File: config.mk
export PLATFORM = asap7
export DESIGN_NAME = dfd_apb_cmd_seq
export DESIGN_NICKNAME = d
export VERILOG_FILES = /design/src/rtl/dfd_apb_cmd_seq.sv
export SDC_FILE = /design/constraint.sdc
export NUM_CORES = 1
export LEC_CHECK = 0
export ABC_AREA = 0
export BUFFER_PORTS_ARGS = -buffer_cell BUFx2_ASAP7_75t_R
export CAP_MARGIN = 40
export CORE_MARGIN = 2
export CORE_UTILIZATION = 30
export CORNER = BC
export DETAILED_ROUTE_END_ITERATION = 10
export GPL_TIMING_DRIVEN = 0
export SYNTH_ARGS = -nofsm -noshare
export SYNTH_HDL_FRONTEND = slang
export SYNTH_SLANG_ARGS = --single-unit
File: constraint.sdc
# times in ps, capacitances in fF
create_clock -name clk -period 380 [get_ports clk]
set_input_delay 19 -clock clk [delete_from_list [all_inputs] [get_ports clk]]
set_output_delay 19 -clock clk [all_outputs]
set_load 2 [all_outputs]
File: src/rtl/dfd_apb_cmd_seq.sv
// APB command sequencer: buffers WRITE/READ/POLL commands in a FIFO and executes
// them one at a time as APB master transfers, returning one response per command.
module dfd_apb_cmd_seq #(
  parameter int ADDR_WIDTH     = 23,
  parameter int DATA_WIDTH     = 32,
  parameter int CMD_DEPTH      = 8,
  parameter int TIMEOUT_CYCLES = 256,
  parameter int MAX_POLL       = 16
) (
  input  logic                           clk,
  input  logic                           reset_n,
  input  logic                           i_cmd_valid,
  output logic                           o_cmd_ready,
  input  logic [1:0]                     i_cmd_op,
  input  logic [ADDR_WIDTH-1:0]          i_cmd_addr,
  input  logic [DATA_WIDTH-1:0]          i_cmd_wdata,
  input  logic [DATA_WIDTH-1:0]          i_cmd_mask,
  input  logic [DATA_WIDTH/8-1:0]        i_cmd_strb,
  output logic                           o_rsp_valid,
  input  logic                           i_rsp_ready,
  output logic [DATA_WIDTH-1:0]          o_rsp_rdata,
  output logic                           o_rsp_err,
  output logic                           o_rsp_timeout,
  output logic [$clog2(MAX_POLL+1)-1:0]  o_rsp_attempts,
  output logic [ADDR_WIDTH-1:0]          paddr,
  output logic                           psel,
  output logic                           penable,
  output logic [DATA_WIDTH/8-1:0]        pstrb,
  output logic                           pwrite,
  output logic [DATA_WIDTH-1:0]          pwdata,
  input  logic                           pready,
  input  logic [DATA_WIDTH-1:0]          prdata,
  input  logic                           pslverr,
  output logic                           o_busy,
  output logic [$clog2(CMD_DEPTH+1)-1:0] o_cmd_count
);

  // state  | meaning
  // IDLE   | waiting for a command; pops FIFO head (or bypasses an incoming push)
  // SETUP  | APB setup phase, psel=1 penable=0
  // ACCESS | APB access phase, waiting on pready with timeout down-counter
  // GAP    | one idle cycle with psel low between POLL transfers
  // RESP   | response held until i_rsp_ready

  localparam int STRB_W = DATA_WIDTH / 8;
  localparam int CNT_W  = $clog2(CMD_DEPTH + 1);
  localparam int PTR_W  = $clog2(CMD_DEPTH);
  localparam int ATT_W  = $clog2(MAX_POLL + 1);
  localparam int TMR_W  = $clog2(TIMEOUT_CYCLES + 1);

  localparam logic [1:0] OP_WRITE = 2'd0;
  localparam logic [1:0] OP_POLL  = 2'd2;
  localparam logic [1:0] OP_RSVD  = 2'd3;

  typedef enum logic [2:0] {ST_IDLE, ST_SETUP, ST_ACCESS, ST_GAP, ST_RESP} state_t;

  state_t state;

  logic [1:0]            fifo_op    [CMD_DEPTH];
  logic [ADDR_WIDTH-1:0] fifo_addr  [CMD_DEPTH];
  logic [DATA_WIDTH-1:0] fifo_wdata [CMD_DEPTH];
  logic [DATA_WIDTH-1:0] fifo_mask  [CMD_DEPTH];
  logic [STRB_W-1:0]     fifo_strb  [CMD_DEPTH];

  logic [PTR_W-1:0] wr_ptr, rd_ptr;
  logic [CNT_W-1:0] cmd_count;
  logic             fifo_empty, push, pop;

  logic [1:0]            head_op;
  logic [ADDR_WIDTH-1:0] head_addr;
  logic [DATA_WIDTH-1:0] head_wdata, head_mask;
  logic [STRB_W-1:0]     head_strb;

  logic [1:0]            w_op;
  logic [DATA_WIDTH-1:0] w_wdata, w_mask;
  logic [ATT_W-1:0]      attempts;
  logic [TMR_W-1:0]      tmr;
  logic                  poll_match;

  assign fifo_empty  = (cmd_count == '0);
  assign o_cmd_ready = (cmd_count < CNT_W'(CMD_DEPTH));
  assign push        = i_cmd_valid & o_cmd_ready;
  // An empty FIFO in IDLE hands the incoming command straight to the FSM so the
  // transfer starts the cycle after the push.
  assign pop         = (state == ST_IDLE) & (~fifo_empty | push);
  assign o_cmd_count = cmd_count;
  assign o_busy      = (state != ST_IDLE) | ~fifo_empty;

  assign head_op    = fifo_empty ? i_cmd_op    : fifo_op[rd_ptr];
  assign head_addr  = fifo_empty ? i_cmd_addr  : fifo_addr[rd_ptr];
  assign head_wdata = fifo_empty ? i_cmd_wdata : fifo_wdata[rd_ptr];
  assign head_mask  = fifo_empty ? i_cmd_mask  : fifo_mask[rd_ptr];
  assign head_strb  = fifo_empty ? i_cmd_strb  : fifo_strb[rd_ptr];

  assign poll_match = ((prdata ^ w_wdata) & w_mask) == '0;

  always_ff @(posedge clk) begin
    if (push) begin
      fifo_op[wr_ptr]    <= i_cmd_op;
      fifo_addr[wr_ptr]  <= i_cmd_addr;
      fifo_wdata[wr_ptr] <= i_cmd_wdata;
      fifo_mask[wr_ptr]  <= i_cmd_mask;
      fifo_strb[wr_ptr]  <= i_cmd_strb;
    end
  end

  always_ff @(posedge clk or negedge reset_n) begin
    if (!reset_n) begin
      wr_ptr    <= '0;
      rd_ptr    <= '0;
      cmd_count <= '0;
    end else begin
      if (push) wr_ptr <= wr_ptr + PTR_W'(1);
      if (pop)  rd_ptr <= rd_ptr + PTR_W'(1);
      case ({push, pop})
        2'b10:   cmd_count <= cmd_count + CNT_W'(1);
        2'b01:   cmd_count <= cmd_count - CNT_W'(1);
        default: cmd_count <= cmd_count;
      endcase
    end
  end

  always_ff @(posedge clk or negedge reset_n) begin
    if (!reset_n) begin
      state          <= ST_IDLE;
      paddr          <= '0;
      psel           <= 1'b0;
      penable        <= 1'b0;
      pstrb          <= '0;
      pwrite         <= 1'b0;
      pwdata         <= '0;
      o_rsp_valid    <= 1'b0;
      o_rsp_rdata    <= '0;
      o_rsp_err      <= 1'b0;
      o_rsp_timeout  <= 1'b0;
      o_rsp_attempts <= '0;
      w_op           <= '0;
      w_wdata        <= '0;
      w_mask         <= '0;
      attempts       <= '0;
      tmr            <= '0;
    end else begin
      case (state)
        ST_IDLE: begin
          if (pop) begin
            w_op    <= head_op;
            w_wdata <= head_wdata;
            w_mask  <= head_mask;
            if (head_op == OP_RSVD) begin
              o_rsp_valid    <= 1'b1;
              o_rsp_rdata    <= '0;
              o_rsp_err      <= 1'b1;
              o_rsp_timeout  <= 1'b0;
              o_rsp_attempts <= '0;
              state          <= ST_RESP;
            end else begin
              paddr    <= head_addr;
              psel     <= 1'b1;
              penable  <= 1'b0;
              pwrite   <= (head_op == OP_WRITE);
              pwdata   <= (head_op == OP_WRITE) ? head_wdata : '0;
              pstrb    <= (head_op == OP_WRITE) ? head_strb : '0;
              attempts <= ATT_W'(1);
              state    <= ST_SETUP;
            end
          end
        end
        ST_SETUP: begin
          penable <= 1'b1;
          tmr     <= TMR_W'(TIMEOUT_CYCLES - 1);
          state   <= ST_ACCESS;
        end
        ST_ACCESS: begin
          if (pready) begin
            psel    <= 1'b0;
            penable <= 1'b0;
            if ((w_op == OP_POLL) && !pslverr && !poll_match &&
                (attempts != ATT_W'(MAX_POLL))) begin
              state <= ST_GAP;
            end else begin
              o_rsp_valid    <= 1'b1;
              o_rsp_rdata    <= (w_op == OP_WRITE) ? '0 : prdata;
              o_rsp_err      <= pslverr | ((w_op == OP_POLL) & ~poll_match);
              o_rsp_timeout  <= (w_op == OP_POLL) & ~pslverr & ~poll_match;
              o_rsp_attempts <= attempts;
              state          <= ST_RESP;
            end
          end else if (tmr == '0) begin
            psel           <= 1'b0;
            penable        <= 1'b0;
            o_rsp_valid    <= 1'b1;
            o_rsp_rdata    <= '0;
            o_rsp_err      <= 1'b1;
            o_rsp_timeout  <= 1'b1;
            o_rsp_attempts <= attempts;
            state          <= ST_RESP;
          end else begin
            tmr <= tmr - TMR_W'(1);
          end
        end
        ST_GAP: begin
          psel     <= 1'b1;
          attempts <= attempts + ATT_W'(1);
          state    <= ST_SETUP;
        end
        ST_RESP: begin
          if (i_rsp_ready) begin
            o_rsp_valid <= 1'b0;
            state       <= ST_IDLE;
          end
        end
        default: state <= ST_IDLE;
      endcase
    end
  end

endmodule

# Yosys cells after proc, flatten, opt, wreduce, memory -nomap -nowiden
# Memory sizes are Yosys's and may differ from the RTL's.
# Index checks and enable logic that the tools add are counted.
[totals]
out_inout_bits = 108
wordCells = 150
ramBits = 744
inputBits = 131
regBits = 195
memories = 5
[op_classes]
n_addsub = 6
muxes = 59
n_lt_le_gt_ge = 1
n_reduce_logical = 28
n_eq_ne = 17
bitwise_logic = 14
[memory_table]
columns = ["name", "depth", "width", "rd", "rd_clocked_by_memory_dff", "write_ports", "line_no", "source"]
rows = [
  ["fifo_mask", 8, 32, 1, 0, 1, "62", "logic [DATA_WIDTH-1:0] fifo_mask [CMD_DEPTH];"],
  ["fifo_wdata", 8, 32, 1, 0, 1, "61", "logic [DATA_WIDTH-1:0] fifo_wdata [CMD_DEPTH];"],
  ["fifo_addr", 8, 23, 1, 0, 1, "60", "logic [ADDR_WIDTH-1:0] fifo_addr [CMD_DEPTH];"],
  ["fifo_strb", 8, 4, 1, 0, 1, "63", "logic [STRB_W-1:0] fifo_strb [CMD_DEPTH];"],
  ["fifo_op", 8, 2, 1, 0, 1, "59", "logic [1:0] fifo_op [CMD_DEPTH];"],
]
[op_table]
columns = ["cell", "n"]
rows = [
  ["32-bit 2-to-1 mux", 9],
  ["32-bit one-hot mux with 2 select lines", 1],
  ["5-bit 2-to-1 mux", 7],
  ["32-bit bitwise AND", 1],
  ["32-bit zero test", 1],
  ["32-bit bitwise XOR", 1],
  ["23-bit 2-to-1 mux", 1],
  ["1-bit 2-to-1 mux", 20],
  ["5-bit one-hot mux with 2 select lines", 2],
  ["3-bit 2-to-1 mux", 6],
  ["9-bit 2-to-1 mux", 2],
  ["9-bit one-hot mux with 2 select lines", 1],
  ["3-bit one-hot mux with 5 select lines", 1],
  ["3-bit AND reduction", 4],
  ["3-bit nonzero test", 4],
  ["2-bit != test, second input constant", 5],
  ["9-bit zero test", 1],
  ["1-bit one-hot mux with 3 select lines", 3],
  ["9-bit by 1-bit subtractor with 9-bit output, second input constant", 1],
  ["4-bit 2-to-1 mux", 2],
  ["4-bit one-hot mux with 2 select lines", 1],
  ["4-bit AND reduction", 2],
  ["2-bit nonzero test", 4],
  ["3-bit by 1-bit adder with 3-bit output, second input constant", 2],
  ["25 further kinds", 43],
]

# Longest topological paths before layout
[depth]
depth_word = 9
ltp_mapped = 11
depth_no_buf = 10

# Worst setup path after synthesis
# OpenSTA, ideal clock, no wires.
[synth_path]
path_kind = "reg2reg"
start = "reg cmd_count[3] (netlist: o_cmd_count[3])"
end = "reg cmd_count[3] (netlist: o_cmd_count[3])"
n_path_buf = 1
t_required_ps = 365.4
stages_incl_launch_ff = 12
setup_ps = 14.6
path_slack_ps = 76.5
t_arrival_ps = 288.9
period_less_slack_ps = 303.5
path_cell_list = "DFFASRHQNx1 > AND4x1 > BUFx2 > AND2x2 > NOR2x1 > NAND2x1 > INVx1 > FAx1 > FAx1 > INVx1 > AND4x1 > OR3x1"
[synth_between]
elab_chain_len = 6
word_cells_on_any_way = 12
classes_between = "add/sub: 2; order compare: 1; eq/ne: 2; mux: 1; bitwise: 4; reduce/logical: 2"
[synth_rtl]
columns = ["item", "line_no", "source"]
rows = [
  ["start, declared", "66", "logic [CNT_W-1:0] cmd_count;"],
  ["start signal, assigned", "116", "2'b10: cmd_count <= cmd_count + CNT_W'(1);"],
  ["start signal, assigned", "117", "2'b01: cmd_count <= cmd_count - CNT_W'(1);"],
  ["start signal, assigned", "118", "default: cmd_count <= cmd_count;"],
  ["4-bit < comparator or 4-bit zero test (tied branches)", "81, 80", ""],
  ["1-bit bitwise AND or 1-bit inverter (tied branches)", "82, 85", ""],
  ["1-bit bitwise OR", "85", "assign pop = (state == ST_IDLE) & (~fifo_empty | push);"],
  ["1-bit bitwise AND", "85", ""],
  ["2-bit by 1-bit equality test with 1-bit output or 2-bit equality test (tied branches)", "115", "case ({push, pop})"],
  ["4-bit one-hot mux with 2 select lines or 2-bit nonzero test (tied branches)", "-", ""],
]
# Parallel ways exist; a longest one is shown, timed or not.
# A chain may end at the register's enable or synchronous reset.

# Worst setup path in the final report
# Same ends and word-level chain as after synthesis.

==> metrics.txt <==
final cell area excluding filler cells=739 µm²; maximum vdd drop=8910 µV; PostCTS Resize Cnt=0; worst-path cell chain=AND4x1 -> BUFx2 -> AND2x2 -> NOR2x1 -> NAND2x1 -> INVx1 -> FAx1 -> FAx1 -> INVx1 -> AND4x1 -> OR3x1; Max Cap Viol=0; synth top area cells=DFFHQNx1 (34%), AO21x1 (14%), DFFASRHQNx1 (12%); Num CTS Buffers=49; Final Cycle Share=0.976; largest net degree at the start of global routing=67; 1st-pass router iterations=4; Via Count=49500; Via-to-Cell Ratio=7.90; total die area=0.00250 mm²; die width=50.0 µm; fraction of registers with async set/reset=0.208; endpoints failing setup=0; LEAKAGE=0.431 µW; CTS tree=done; outcome=finished, final reports clean; clk_skew=10.1 ps; DR WL/cell=3.37 µm; synth warn=1; RSZ-0062 raised after global routing=false; GP Congestion=0.608; Slew @ Worst Pin=179 ps; Placement Cell Area=666 µm²; Mean Syn Cell Area=0.132 µm²; DRC=0; FP Rows=169; setup TNS=0 ps; critical path class=reg2reg; CP Data Arrival Time=432 ps; Period minus WS final=371 ps; Die Span Y=50.0 µm; hold-fix buffers at CTS=612; Post-CTS Setup Inserts=0; Pwr Density=32200 mW/mm²; CP required=441 ps; CP max stage delay=68 ps; Crit Path Max Fanout=10; Fin. Hold Viols=0; I/O Buffers=145; # H-tree levels=2; root buffer cell=BUFx16f; Final Max Slew Viols=0; GRT Overall Usage=0.0973; register area share after synthesis=0.459; post-synthesis cell count=4796; antenna cell count=0; later-pin clock latency in the skew report=79 ps; power after layout=23800 µW; Final #Nets=5935; CTS max path bufs=3; Initial Util=0.303; clk slew on worst S/H paths=15 ps; Detail Route Antenna Nets=0; Std-Cell Core Area=0.00209 mm²; Syn Std Cell Area=634 µm²; HPWL Detailed=14900 µm; #FFs+latches synth=939; dominant synthesized flop cell=DFFHQNx1; vias in the first global route=42200; Worst R2R Setup Slack=9 ps; Total Wirelength=21100 µm; first-pass GRT wire length=28900 µm; top cell type by total area after synthesis=DFFHQNx1; post-synthesis to final-layout area growth=16.6%; CTS sink count=939; startpoint types=flop; fill count=9798; top-area cell type share of the netlist area=0.342; Post-synth top cells=AO21x1 (1047), NOR2x1 (769), DFFHQNx1 (744); Min-Delay Path Class=in2reg; share of layout cells above drive strength 1=0.348; Overflow after GRT=0; slew margin rel.=0.441; count leader, synth=AO21x1; placed cell count=5562; non-filler cells in the finished layout=6266; initial drt markers=1143; Slowest-stage cell, CP=DFFASRHQNx1; Yosys cell types=45; Fmax=2690 MHz; CP endpoint kind=flop; Top-Level Pins=239
==> stage by stage <==
step	setup slack, ps	util	hold slack (ps)
after floorplan	76.5	-	2.10
after global placement	20.6	0.318	38.5
after detailed placement	19.7	0.318	29.3
after CTS	9.87	0.353	0.111
after global routing	2.87	0.353	5.12
final	8.93	0.353	10.6
==> flip-flops by register name, summed over array words and instances, names as in the netlist, 5 cells and up <==
register	count
fifo_wdata	256
tmr	9
o_rsp_rdata	32
fifo_addr	184
fifo_op	16
fifo_strb	32
pwdata	32
attempts	5
w_mask	32
w_wdata	32
fifo_mask	256
o_rsp_attempts	5
paddr	23
==> report_power, final <==
part	switching (µW)	leakage [µW]	internal, µW	total [µW]
registers	1370	0.137	7070	8440
logic	5810	0.266	6060	11900
clock network	1420	0.0283	2110	3530
==> final timing paths <==
check | cells after the start | end | startpoint
max | 11 | o_cmd_count[3]$_DFFE_PN0P_ | o_cmd_count[3]$_DFFE_PN0P_
min | 5 | fifo_wdata[1][26]$_DFFE_PP_ | i_cmd_wdata[26]
max reg2reg | 11 | o_cmd_count[3]$_DFFE_PN0P_ | o_cmd_count[3]$_DFFE_PN0P_
min reg2reg | 1 | tmr[8]$_DFFE_PN0P_ | tmr[8]$_DFFE_PN0P_
max in group asynchronous | 9 | paddr[21]$_DFFE_PN0P_ | reset_n
min in group asynchronous | 6 | pwdata[17]$_DFFE_PN0P_ | reset_n
==> kinds of logic after synthesis <==
| logic type | share of synthesized area |
|---|---|
| buffers and inverters | 0.0743 |
| AOI/OAI and AO/OA | 0.247 |
| and+or+nand+nor | 0.208 |
| DFF | 0.459 |
| other | 0.0000690 |
| xor gates and xnor gates | 0.0109 |
| adders and majority gates | 0.000644 |
==> worst max-delay path: cells and delay by family (launching register included) <==
kind | cells | cell delay, ps
simple gates | 6 | 172
flops | 1 | 68
buf+inv | 3 | 60
fa+ha+maj | 2 | 54
==> routing by layer <==
metal,GRT usage,vias to the layer above,wire length (µm)
M2,0.234,27700,7970
M5,0.0119,12,342
M3,0.189,3813,9660
M7,0,-,0
M1,-,17700,-
M4,0.0398,269,3160
M6,0,0,3
==> cells in the final DEF (no fill, tap or decap), types with 38 or more instances in the layout <==
cell type,n
AO21x1,1047
NOR2x1,769
OA21x2,62
DFFHQNx1,744
TIEHIx1,195
BUFx2,1212
AND3x1,51
DFFASRHQNx1,195
AOI211x1,46
OR2x2,120
AND2x2,157
OR3x1,120
NAND2x1,214
AND4x1,38
INVx1,273
OA211x2,264
BUFx24,47
==> area by class of cell <==
cell class | instances | area, µm² | share of cell area
buffer | 466 | 34.8 | 0.0471
clock buffer | 77 | 26.6 | 0.0360
clock inverter | 15 | 1.72 | 0.00233
inverter | 278 | 12.2 | 0.0166
multi-input combinational | 3112 | 296 | 0.400
sequential | 939 | 291 | 0.394
tap | 423 | 12.3 | 0.0167
tie | 195 | 8.53 | 0.0115
timing repair buffer | 761 | 56.3 | 0.0762
Note: power is estimated with default switching activity, not from simulation.
